File: config.mk
export PLATFORM = ihp-sg13g2
export DESIGN_NAME = bus_arbiter_rr
export DESIGN_NICKNAME = d
export VERILOG_FILES = /design/src/rtl/bus_pkg.sv /design/src/rtl/rr_pick.sv /design/src/rtl/bus_arbiter_rr.sv
export SDC_FILE = /design/constraint.sdc
export NUM_CORES = 1
export LEC_CHECK = 0
export ABC_AREA = 0
export BUFFER_PORTS_ARGS = -buffer_cell sg13g2_buf_2
export CAP_MARGIN = 10
export CELL_PAD_IN_SITES_DETAIL_PLACEMENT = 0
export CELL_PAD_IN_SITES_GLOBAL_PLACEMENT = 1
export CORE_AREA = 22 22 85 88
export CTS_BUF_LIST = sg13g2_buf_16
export DETAILED_ROUTE_END_ITERATION = 8
export DIE_AREA = 0 0 107 110
export GPL_TIMING_DRIVEN = 0
export PLACE_DENSITY = 0.67
export SYNTH_ARGS = -nofsm -noshare
export SYNTH_HDL_FRONTEND = slang
export SYNTH_SLANG_ARGS = --single-unit
File: constraint.sdc
create_clock -name clk -period 2.4 [get_ports clk]
set_input_delay 0 -clock clk [delete_from_list [all_inputs] [get_ports clk]]
set_output_delay 0 -clock clk [all_outputs]
set_load 0.05 [all_outputs]
File: src/rtl/bus_pkg.sv
// Shared bus package.
// Holds the arbiter state encoding and the default bus sizing constants used
// by the bus top level and the testbenches.
package bus_pkg;

  // Arbiter state encoding.
  localparam logic [1:0] ARB_IDLE    = 2'd0;
  localparam logic [1:0] ARB_GRANT   = 2'd1;
  localparam logic [1:0] ARB_RELEASE = 2'd2;

  typedef enum logic [1:0] {
    ST_IDLE    = ARB_IDLE,
    ST_GRANT   = ARB_GRANT,
    ST_RELEASE = ARB_RELEASE
  } arb_state_t;

  // Default bus sizing.
  localparam int DEFAULT_NUM_MASTERS    = 2;
  localparam int DEFAULT_TIMEOUT_CYCLES = 1024;

endpackage

File: src/rtl/rr_pick.sv
// Combinational round-robin picker.
// Searches the request vector upward starting one past the pointer, wrapping
// modulo N, and returns the first requester found.
// Ports:
//   req        in   N   eligible request vector
//   ptr        in   W   index of the previous winner
//   winner     out  N   one-hot winner (all-zero when nothing requests)
//   win_idx    out  W   encoded winner index (0 when nothing requests)
//   any_valid  out  1   at least one request present
module rr_pick
  import bus_pkg::*;
#(
  parameter  int N = DEFAULT_NUM_MASTERS,
  localparam int W = $clog2(N)
) (
  input  logic [N-1:0] req,
  input  logic [W-1:0] ptr,
  output logic [N-1:0] winner,
  output logic [W-1:0] win_idx,
  output logic         any_valid
);

  localparam logic [W-1:0] LAST_IDX = W'(N - 1);

  always_comb begin
    logic [W-1:0] cand;
    winner    = '0;
    win_idx   = '0;
    any_valid = 1'b0;
    cand      = ptr;
    // N steps visit every index once, the pointer itself last.
    for (int off = 0; off < N; off++) begin
      cand = (cand == LAST_IDX) ? '0 : cand + 1'b1;
      if (!any_valid && req[cand]) begin
        any_valid = 1'b1;
        win_idx   = cand;
      end
    end
    if (any_valid) begin
      winner[win_idx] = 1'b1;
    end
  end

endmodule

File: src/rtl/bus_arbiter_rr.sv
// Round-robin system bus arbiter.
// Grants the shared bus to one master for a whole transaction, with a
// watchdog that forcibly revokes a grant held too long and masks the
// offending master until it drops its request.
// Ports:
//   clk          in   1            system clock, rising edge
//   rstn         in   1            asynchronous active-low reset
//   m_req        in   NUM_MASTERS  per-master request, level
//   bus_busy     in   1            slave still completing current transfer
//   m_grant      out  NUM_MASTERS  registered one-hot grant, zero when idle
//   m_sel        out  SEL_WIDTH    granted master index, holds last owner
//   bus_valid    out  1            any grant active
//   timeout_err  out  1            one-cycle pulse on watchdog revoke
module bus_arbiter_rr
  import bus_pkg::*;
#(
  parameter  int NUM_MASTERS    = DEFAULT_NUM_MASTERS,
  parameter  int TIMEOUT_CYCLES = DEFAULT_TIMEOUT_CYCLES,
  localparam int SEL_WIDTH      = $clog2(NUM_MASTERS)
) (
  input  logic                   clk,
  input  logic                   rstn,
  input  logic [NUM_MASTERS-1:0] m_req,
  input  logic                   bus_busy,
  output logic [NUM_MASTERS-1:0] m_grant,
  output logic [SEL_WIDTH-1:0]   m_sel,
  output logic                   bus_valid,
  output logic                   timeout_err
);

  localparam int                 CNT_W    = $clog2(TIMEOUT_CYCLES);
  localparam logic [CNT_W-1:0]   CNT_LAST = CNT_W'(TIMEOUT_CYCLES - 1);
  localparam logic [SEL_WIDTH-1:0] PTR_RST = SEL_WIDTH'(NUM_MASTERS - 1);

  arb_state_t             state_reg, state_next;
  logic [NUM_MASTERS-1:0] grant_reg, grant_next;
  logic [NUM_MASTERS-1:0] mask_reg, mask_next;
  logic [NUM_MASTERS-1:0] set_mask;
  logic [SEL_WIDTH-1:0]   sel_reg, sel_next;
  logic [SEL_WIDTH-1:0]   ptr_reg, ptr_next;
  logic [CNT_W-1:0]       cnt_reg, cnt_next;
  logic                   timeout_reg, timeout_next;

  logic [NUM_MASTERS-1:0] eligible;
  logic [NUM_MASTERS-1:0] pick_onehot;
  logic [SEL_WIDTH-1:0]   pick_idx;
  logic                   pick_valid;
  logic                   owner_req;

  // A master masked by the watchdog stays out of arbitration until it
  // deasserts its request for at least one cycle.
  assign eligible  = m_req & ~mask_reg;
  assign owner_req = |(m_req & grant_reg);

  generate
    for (genvar gi = 0; gi < NUM_MASTERS; gi++) begin : g_mask
      assign mask_next[gi] = m_req[gi] & (mask_reg[gi] | set_mask[gi]);
    end
  endgenerate

  rr_pick #(
    .N (NUM_MASTERS)
  ) u_pick (
    .req       (eligible),
    .ptr       (ptr_reg),
    .winner    (pick_onehot),
    .win_idx   (pick_idx),
    .any_valid (pick_valid)
  );

  always_ff @(posedge clk or negedge rstn) begin
    if (!rstn) begin
      state_reg   <= ST_IDLE;
      grant_reg   <= '0;
      mask_reg    <= '0;
      sel_reg     <= '0;
      ptr_reg     <= PTR_RST;
      cnt_reg     <= '0;
      timeout_reg <= 1'b0;
    end else begin
      state_reg   <= state_next;
      grant_reg   <= grant_next;
      mask_reg    <= mask_next;
      sel_reg     <= sel_next;
      ptr_reg     <= ptr_next;
      cnt_reg     <= cnt_next;
      timeout_reg <= timeout_next;
    end
  end

  always_comb begin
    state_next   = state_reg;
    grant_next   = grant_reg;
    sel_next     = sel_reg;
    ptr_next     = ptr_reg;
    cnt_next     = cnt_reg;
    timeout_next = 1'b0;
    set_mask     = '0;

    case (state_reg)
      // The turnaround cycle also arbitrates, so back-to-back transactions
      // see exactly one zero-grant cycle between them. The grant that
      // dropped is already zero here, so no overlap is possible.
      ST_IDLE, ST_RELEASE: begin
        cnt_next   = '0;
        grant_next = '0;
        if (pick_valid) begin
          state_next = ST_GRANT;
          grant_next = pick_onehot;
          sel_next   = pick_idx;
          ptr_next   = pick_idx;
        end else begin
          state_next = ST_IDLE;
        end
      end

      ST_GRANT: begin
        if (cnt_reg == CNT_LAST) begin
          // Watchdog revoke wins over everything, including bus_busy.
          state_next   = ST_RELEASE;
          grant_next   = '0;
          cnt_next     = '0;
          timeout_next = 1'b1;
          set_mask     = grant_reg;
        end else if (!owner_req && !bus_busy) begin
          state_next = ST_RELEASE;
          grant_next = '0;
          cnt_next   = '0;
        end else begin
          cnt_next = cnt_reg + 1'b1;
        end
      end

      default: begin
        state_next = ST_IDLE;
        grant_next = '0;
        cnt_next   = '0;
      end
    endcase
  end

  assign m_grant     = grant_reg;
  assign m_sel       = sel_reg;
  assign bus_valid   = |grant_reg;
  assign timeout_err = timeout_reg;

endmodule
==> results.yml, run 1 <==
final_layout:
  drive_gt1_frac: 0.1569
  final_util: 0.4692
  seq_area_um2: 930.8
  layout_common_cells: "dfrbpq_1, nor2_1, buf_2"
  largest_reg_flops: 10
  fin_nets: 108
  area_delta_synth_final_pct: 22.08
  final.fill_count: 235
  diodes: 0
  multi_input_area_um2: 584.2
  final_cell_count_no_fill: 102
  final_common_cell: "dfrbpq_1"
cts:
  clk_latency_ns: 0.13
  cts_tree: "done"
  clockRootBuffer: "buf_16"
  post_cts_resized: 0
  path_clk_slew_ns: 0.02
  postCtsHoldBufs: 0
  htreeDepth: 2
  cts_setup_buffers: 0
  numCtsBuffers: 5
  cts_buffer_depth: 2
  cts_sinks: 19
placed_design:
  port_buffers: 9
  dpl.hpwl_um: 1697
  routabilityCongestion: 0.4924
  placed_cells: 96
worst_setup_path:
  r2r_start: "cnt_reg[0]"
  end_kind: "flip-flop"
  crit_type: "flip-flop to flip-flop"
  setup.reg_to_reg.worst_slack_ns: 1.40
  start_kind: "flip-flop"
  crit_required_ns: 2.41
  crit_path_max_fanout: 8
  r2r_cells: 5
  worstPathArrival_ns: 1.01
  r2r-end: "m_grant[0]"
  critPathLaunch: "cnt_reg[0]"
floorplanning:
  tapCellCount: 0
  core_mm2: 0.004041
  dieWidth_um: 107
  pin_count: 10
  start_util: 0.3844
  row_count: 17
  dieArea_mm2: 0.01177
  die-height_um: 110
synth:
  netlist_area_mm2: 0.001553
  ys_ff_latch: 19
  yosys_warnings: 1
  syn_avg_cell_area_um2: 18.71
  ys_seq_area_frac: 0.5993
  yosysTopAreaCellShare: 0.5993
  synth_cell_types: 20
  syn_nets: 88
  synth-main-ff-cell: "dfrbpq_1"
  synth_cells: 83
  synth_top_area_cell: "dfrbpq_1"
  synth_area_leaders: "dfrbpq_1, xor2_1, nor2_1, nor2b_1, nand2_1"
pwr:
  pwr_density_cell_mw_per_mm2: 602.6
  ir_drop_v: 0.003921
  p_total_uw: 1143
  power.leakage_uw: 0.1455
grt:
  grt_max_degree: 9
  grt_usage: 0.03073
  grt_pass1_vias: 673
  antenna_found_initial: 0
  overflow: 0
  grt_pass1_wl_um: 3837
routing:
  routed_wl_um: 2184
  routedLengthmetal2_um: 1119
  drt_first_pass_iters: 3
  highest_layer: "Metal3"
  ant_nets: 0
  dr_total_vias: 583
  wl_metal3_um: 1064
  first_iter_violations: 19
  drcViolationCount: 0
  drt-wirelength-per-cell_um: 21.41
  vias_per_cell: 5.716
  wl_metal4_um: 0
sta:
  final.setup.tns_ns: 0
  drv_fanout: 0
  rsz0062_at_grt: "false"
  worst_pin_slew_ns: 0.2202
  hold_slack_ns: 0.03894
  fmax_mhz: 1000
  period_minus_slack_ns: 0.9998
  maxSlewHeadroom: 0.9122
  clock_skew_ns: 0.0008049
  min_period_over_period: 0.4166
  finalSetupViolations: 0
  hold_viol_final: 0
  timing.final.max_slew_violations: 0
status:
  status: "finished clean"
min_path:
  hold_depth: 2
  hold_start: "m_req[0]"
  min_path_type: "primary input to flip-flop"
  min_to: "mask_reg[0]"
job:
  cap_violations: 0
critical path, stage by stage, from the launching register on:
cell	delay, ns
dfrbpq_1	0.22
and4_1	0.17
buf_4	0.12
nand3_1	0.13
nor2b_1	0.12
a21o_1	0.12
worst max-delay path by stage:
stage          slack, ns  cells past startpoint    endpoint
2_1_floorplan       1.48                      4  cnt_reg[1]
3_3_place_gp        1.41                      5  m_grant[0]
3_5_place_dp        1.42                      5  m_grant[0]
4_1_cts             1.40                      5  m_grant[0]
5_1_grt             1.31                      5  m_grant[0]
6_report            1.40                      5  m_grant[0]
final cells by class:
cell class,instances,area share
sequential,19,0.4909
multi-input combinational,59,0.3081
clock buffer,5,0.1196
timing repair buffer,13,0.05837
buffer,2,0.01148
inverter,3,0.008612
clock inverter,1,0.002871
kinds of logic (layout without fill, tap and decap cells):
kind of cell    after synthesis  count (layout)  synth area share
buf+inv                       5              24           0.02453
xor+xnor                      9               9           0.08411
simple gates                 39              39            0.2208
flops                        19              19            0.5993
compound gates               11              11           0.07126
through the flow:
stage / setup WS [ns] / instance area (um2)
final: 1.400 / 1896
after global routing: 1.312 / 1896
after CTS: 1.405 / 1896
after detailed placement: 1.418 / 1664
after global placement: 1.414 / 1635
after floorplan: 1.477 / 1553
synth_stat cells, types with 3 or more instances:
library cell	number
a21o_1	3
a21oi_1	5
nor2b_1	6
nand3_1	4
inv_1	3
xor2_1	7
nand2_1	7
nand2b_1	3
o21ai_1	3
dfrbpq_1	19
nor2_1	11
where the power goes:
group | switching (uW) | internal, uW
Combinational | 122 | 66.6
Clock | 97.5 | 304
Sequential | 38.1 | 515
Total | 257 | 885
routing by layer:
metal   global-route usage  vias to the layer above
Metal1                   -                      330
Metal2             0.06822                      253
Metal3             0.05573                        0
Metal4                   0                        0
Metal5                   0                        -
Note: power is estimated with default switching activity, not from simulation.
==> run 2: changes to the inputs <==
- clock period: 2.4 -> 0.94 ns (I/O delays scaled with it)
==> run 2 against run 1 <==
Against the previous run: clock skew hardly changed; clock-buffer cell count unchanged; worst hold slack better by 0.0083 ns; sequential share of layout area decreased by 1.9 points; worst setup slack worse by 1.4 ns; largest power group unchanged; highest routed layer is now Metal4.
==> results.yml, run 2 (synthesis results as in run 1) <==
placed_design:
  port_buffers: 9
  dpl.hpwl_um: 1697
  routabilityCongestion: 0.4924
  dpl_cell_area_mm2: 0.001664
cts:
  cts_tree: "done"
  clockRootBuffer: "buf_16"
  clk_latency_ns: 0.13
  cts_sinks: 19
  path_clk_slew_ns: 0.02
  cts_buffer_depth: 2
  numCtsBuffers: 5
  htreeDepth: 2
floorplanning:
  dieArea_mm2: 0.01177
  tapCellCount: 0
  pin_count: 10
  start_util: 0.3844
  row_count: 17
  die-height_um: 110
  core_mm2: 0.004041
  dieWidth_um: 107
worst_setup_path:
  end_kind: "flip-flop"
  crit_slowest_cell: "dfrbpq_2"
  worstPathArrival_ns: 0.91
  crit_path_max_fanout: 7
  start_kind: "flip-flop"
  cpLargestDelayFamily: "simple AND/OR/NAND/NOR gates"
  crit_buf_inv: 2
  cpPeakStageDelay_ns: 0.19
  path_cells: "and4_1 > buf_8 > buf_1 > nand3_1 > xor2_1 > nor2_1"
  crit_required_ns: 0.95
  crit_type: "flip-flop to flip-flop"
final_layout:
  fin_nets: 116
  multi_input_area_um2: 606.0
  diodes: 0
  drive_gt1_frac: 0.2636
  layout_common_cells: "buf_1, dfrbpq_1, nor2_1, buf_2"
  final_util: 0.4948
  largest_reg_flops: 10
  final.fill_count: 231
  finalInstanceArea_mm2: 0.001999
  area_delta_synth_final_pct: 28.74
  seq_area_um2: 943.5
status:
  status: "finished clean"
pwr:
  pwr_density_cell_mw_per_mm2: 1494
  p_total_uw: 2987
  ir_drop_v: 0.01008
  power.leakage_uw: 0.1411
sta:
  final.setup.tns_ns: 0
  clock_skew_ns: 0.0009103
  timing.final.max_slew_violations: 0
  finalSetupViolations: 0
  maxSlewHeadroom: 0.9093
  period_minus_slack_ns: 0.9087
  worst_pin_slew_ns: 0.2274
  rsz0062_at_grt: "true"
  min_period_over_period: 0.9668
  fmax_mhz: 1100
  hold_viol_final: 0
  drv_fanout: 0
grt:
  grt_pass1_vias: 678
  grt_usage: 0.03073
  antenna_found_initial: 0
  overflow: 0
  grt_max_degree: 9
  grt_pass1_wl_um: 3837
routing:
  dr_total_vias: 628
  first_iter_violations: 24
  wl_metal4_um: 12
  drt-wirelength-per-cell_um: 21.34
  vias_per_cell: 5.709
  routed_wl_um: 2347
  routedLengthmetal2_um: 1216
  ant_nets: 0
  wl_metal3_um: 1117
  drt_first_pass_iters: 4
  drcViolationCount: 0
job:
  cap_violations: 0
min_path:
  min_path_type: "primary input to flip-flop"
run 2: timing repair:
item | in CTS | in global routing
gates resized for setup | 2 | 12
setup endpoints to repair | 9 | 14
setup buffers | 1 | 7
hold buffers | 0 | 0
pin swaps | 0 | 5
run 2: cell type report:
type / count / area share
flip-flops and latches: 19 / 0.4719
multi-input cells: 59 / 0.3031
clock buffers: 5 / 0.1134
repair buffers: 21 / 0.08530
plain buffers: 2 / 0.01543
inverters: 3 / 0.008167
clock inverters: 1 / 0.002722
run 2: layer usage:
layer   part of all wire  track usage  vias to the layer above
Metal1                 -            -                      345
Metal2              0.52      0.06822                      279
Metal3              0.48      0.05573                        4
Metal4            0.0051            0                        0
Metal5                 0            0                        -
run 2: final timing paths:
kind / cells past startpoint / startpoint / slack, ns / to
min reg2reg: 2 / mask_reg[0] / 0.28 / mask_reg[0]
max: 6 / cnt_reg[3] / 0.03 / cnt_reg[6]
min in group asynchronous: 2 / rstn / 0.20 / cnt_reg[9]
max reg2reg: 6 / cnt_reg[3] / 0.03 / cnt_reg[6]
min: 2 / m_req[0] / 0.05 / mask_reg[0]
max in group asynchronous: 3 / rstn / 0.44 / cnt_reg[4]
run 2: stage by stage:
stage | std cells | setup slack (ns) | hold slack (ns)
after floorplan | 83 | 0.01698 | 0.08921
after global placement | 92 | -0.04646 | 0.1736
after detailed placement | 96 | -0.04198 | 0.1735
after CTS | 103 | 0.006715 | 0.03210
after global routing | 110 | -0.01864 | 0.05557
final | 110 | 0.03125 | 0.04724
run 2: where the power goes:
| part | internal [uW] | switching [uW] |
|---|---|---|
| clock | 776 | 252 |
| sequential | 1330 | 93.4 |
| combinational | 199 | 337 |
run 2: worst reg2reg max path: stages (launching register included):
cell	delay, ns
dfrbpq_2	0.19
and4_1	0.18
buf_8	0.09
buf_1	0.08
nand3_1	0.08
xor2_1	0.11
nor2_1	0.06
==> run 3: changes to the inputs <==
- MAX_ROUTING_LAYER: not set -> Metal4
- clock period: 0.94 -> 1.1 ns (I/O delays scaled with it)
==> run 3 against run 2 <==
Against the previous run: global-route usage rose by 1.2 points; clock skew barely moved; design area fell by 5.2%; power fell by 17%; first-iteration DRC count fell by 8.3%; clock power fell by 15%; non-clock buffer count fell by 8; critical path depth fell by 1; clock-buffer cell count did not move; combinational power fell by 23%; worst setup slack improved by 0.073 ns; largest cell class unchanged.
==> results.yml, run 3 (synthesis results as in run 1) <==
status:
  status: "finished clean"
cts:
  post_cts_resized: 0
  clockRootBuffer: "buf_16"
  postCtsHoldBufs: 0
  numCtsBuffers: 5
  cts_buffer_depth: 2
  htreeDepth: 2
  cts_tree: "done"
  cts_sinks: 19
  clk_latency_ns: 0.13
  cts_setup_buffers: 0
  path_clk_slew_ns: 0.02
grt:
  antenna_found_initial: 0
  grt_usage: 0.04256
  grt_max_degree: 9
  overflow: 0
  grt_pass1_vias: 684
  grt_pass1_wl_um: 3830
final_layout:
  fin_nets: 108
  final_common_cell: "dfrbpq_1"
  drive_gt1_frac: 0.1569
  final_util: 0.4692
  area_delta_synth_final_pct: 22.08
  layout_common_cells: "dfrbpq_1, nor2_1, buf_2"
  largest_reg_flops: 10
  diodes: 0
pwr:
  ir_drop_v: 0.008548
  power.leakage_uw: 0.1455
  pwr_density_cell_mw_per_mm2: 1314
worst_setup_path:
  crit_slowest_cell: "dfrbpq_1"
  worstPathArrival_ns: 1.01
  r2r_cells: 5
  crit_type: "flip-flop to flip-flop"
  cpPeakStageDelay_ns: 0.22
  cpLargestDelayFamily: "simple AND/OR/NAND/NOR gates"
  crit_required_ns: 1.11
  end_kind: "flip-flop"
  path_cells: "and4_1 > buf_4 > nand3_1 > nor2b_1 > a21o_1"
  r2r-end: "m_grant[0]"
  start_kind: "flip-flop"
  crit_path_max_fanout: 8
  crit_buf_inv: 1
  setup.reg_to_reg.worst_slack_ns: 0.10
  r2r_start: "cnt_reg[0]"
  cp.depth: 5
min_path:
  hold_depth: 2
  min_path_type: "primary input to flip-flop"
  min_to: "mask_reg[0]"
  hold_start: "m_req[0]"
sta:
  maxSlewHeadroom: 0.9137
  rsz0062_at_grt: "false"
  worst_pin_slew_ns: 0.2163
  finalSetupViolations: 0
  clock_skew_ns: 0.0008416
  fmax_mhz: 1004
  min_period_over_period: 0.9053
  final.setup.tns_ns: 0
  hold_viol_final: 0
  hold_slack_ns: 0.03895
  timing.final.max_slew_violations: 0
  setup_ws_ns: 0.1042
  drv_fanout: 0
  period_minus_slack_ns: 0.9958
placed_design:
  dpl.hpwl_um: 1697
  post-place-ws_ns: 0.1180
  routabilityCongestion: 0.6090
  port_buffers: 9
routing:
  drcViolationCount: 0
  drt-wirelength-per-cell_um: 21.52
  routedLengthmetal2_um: 1126
  dr_total_vias: 589
  first_iter_violations: 22
  wl_metal3_um: 1069
  drt_first_pass_iters: 4
  routed_wl_um: 2195
  ant_nets: 0
  wl_metal4_um: 0
  vias_per_cell: 5.775
floorplanning:
  die-height_um: 110
  pin_count: 10
  row_count: 17
  dieArea_mm2: 0.01177
  dieWidth_um: 107
  start_util: 0.3844
  core_mm2: 0.004041
  tapCellCount: 0
job:
  cap_violations: 0
[run 3: cell types whose count changed in the layout (fill, tap and decap cells not counted), sizes merged]
cell,change
buf,-8
[run 3: power by group]
group	internal (uW)	switching, uW
clock	663	212
combinational	145	265
sequential	1120	82.4
[run 3: area by class of cell]
cell class | count | area, um2
Sequential cell | 19 | 930.8
Clock buffer | 5 | 226.8
Fill cell | 235 | 2145
Clock inverter | 1 | 5.443
Multi-Input combinational cell | 59 | 584.2
Buffer | 2 | 21.77
Timing Repair Buffer | 13 | 110.7
Inverter | 3 | 16.33
[run 3: how the worst max path moves through the flow]
| stage | from | endpoint | slack [ns] |
|---|---|---|---|
| final | cnt_reg[0] | m_grant[0] | 0.10 |
| after global routing | cnt_reg[0] | m_grant[0] | 0.01 |
| after CTS | cnt_reg[0] | m_grant[0] | 0.10 |
| after detailed placement | cnt_reg[0] | m_grant[0] | 0.12 |
| after global placement | cnt_reg[0] | m_grant[0] | 0.11 |
| after floorplan | m_grant[0] | cnt_reg[1] | 0.18 |
[run 3: metal layers]
layer   share of wire  global-route usage
Metal5              0                   -
Metal4              0                   0
Metal3           0.49             0.05541
Metal2           0.51             0.06863
[run 3: through the flow]
stage	total power [uW]	cell area, um2	std cells
after global routing	2600	1896	102
after floorplan	1486	1553	83
after CTS	2516	1896	102
final	2492	1896	102
after detailed placement	1629	1664	96
after global placement	1616	1635	92
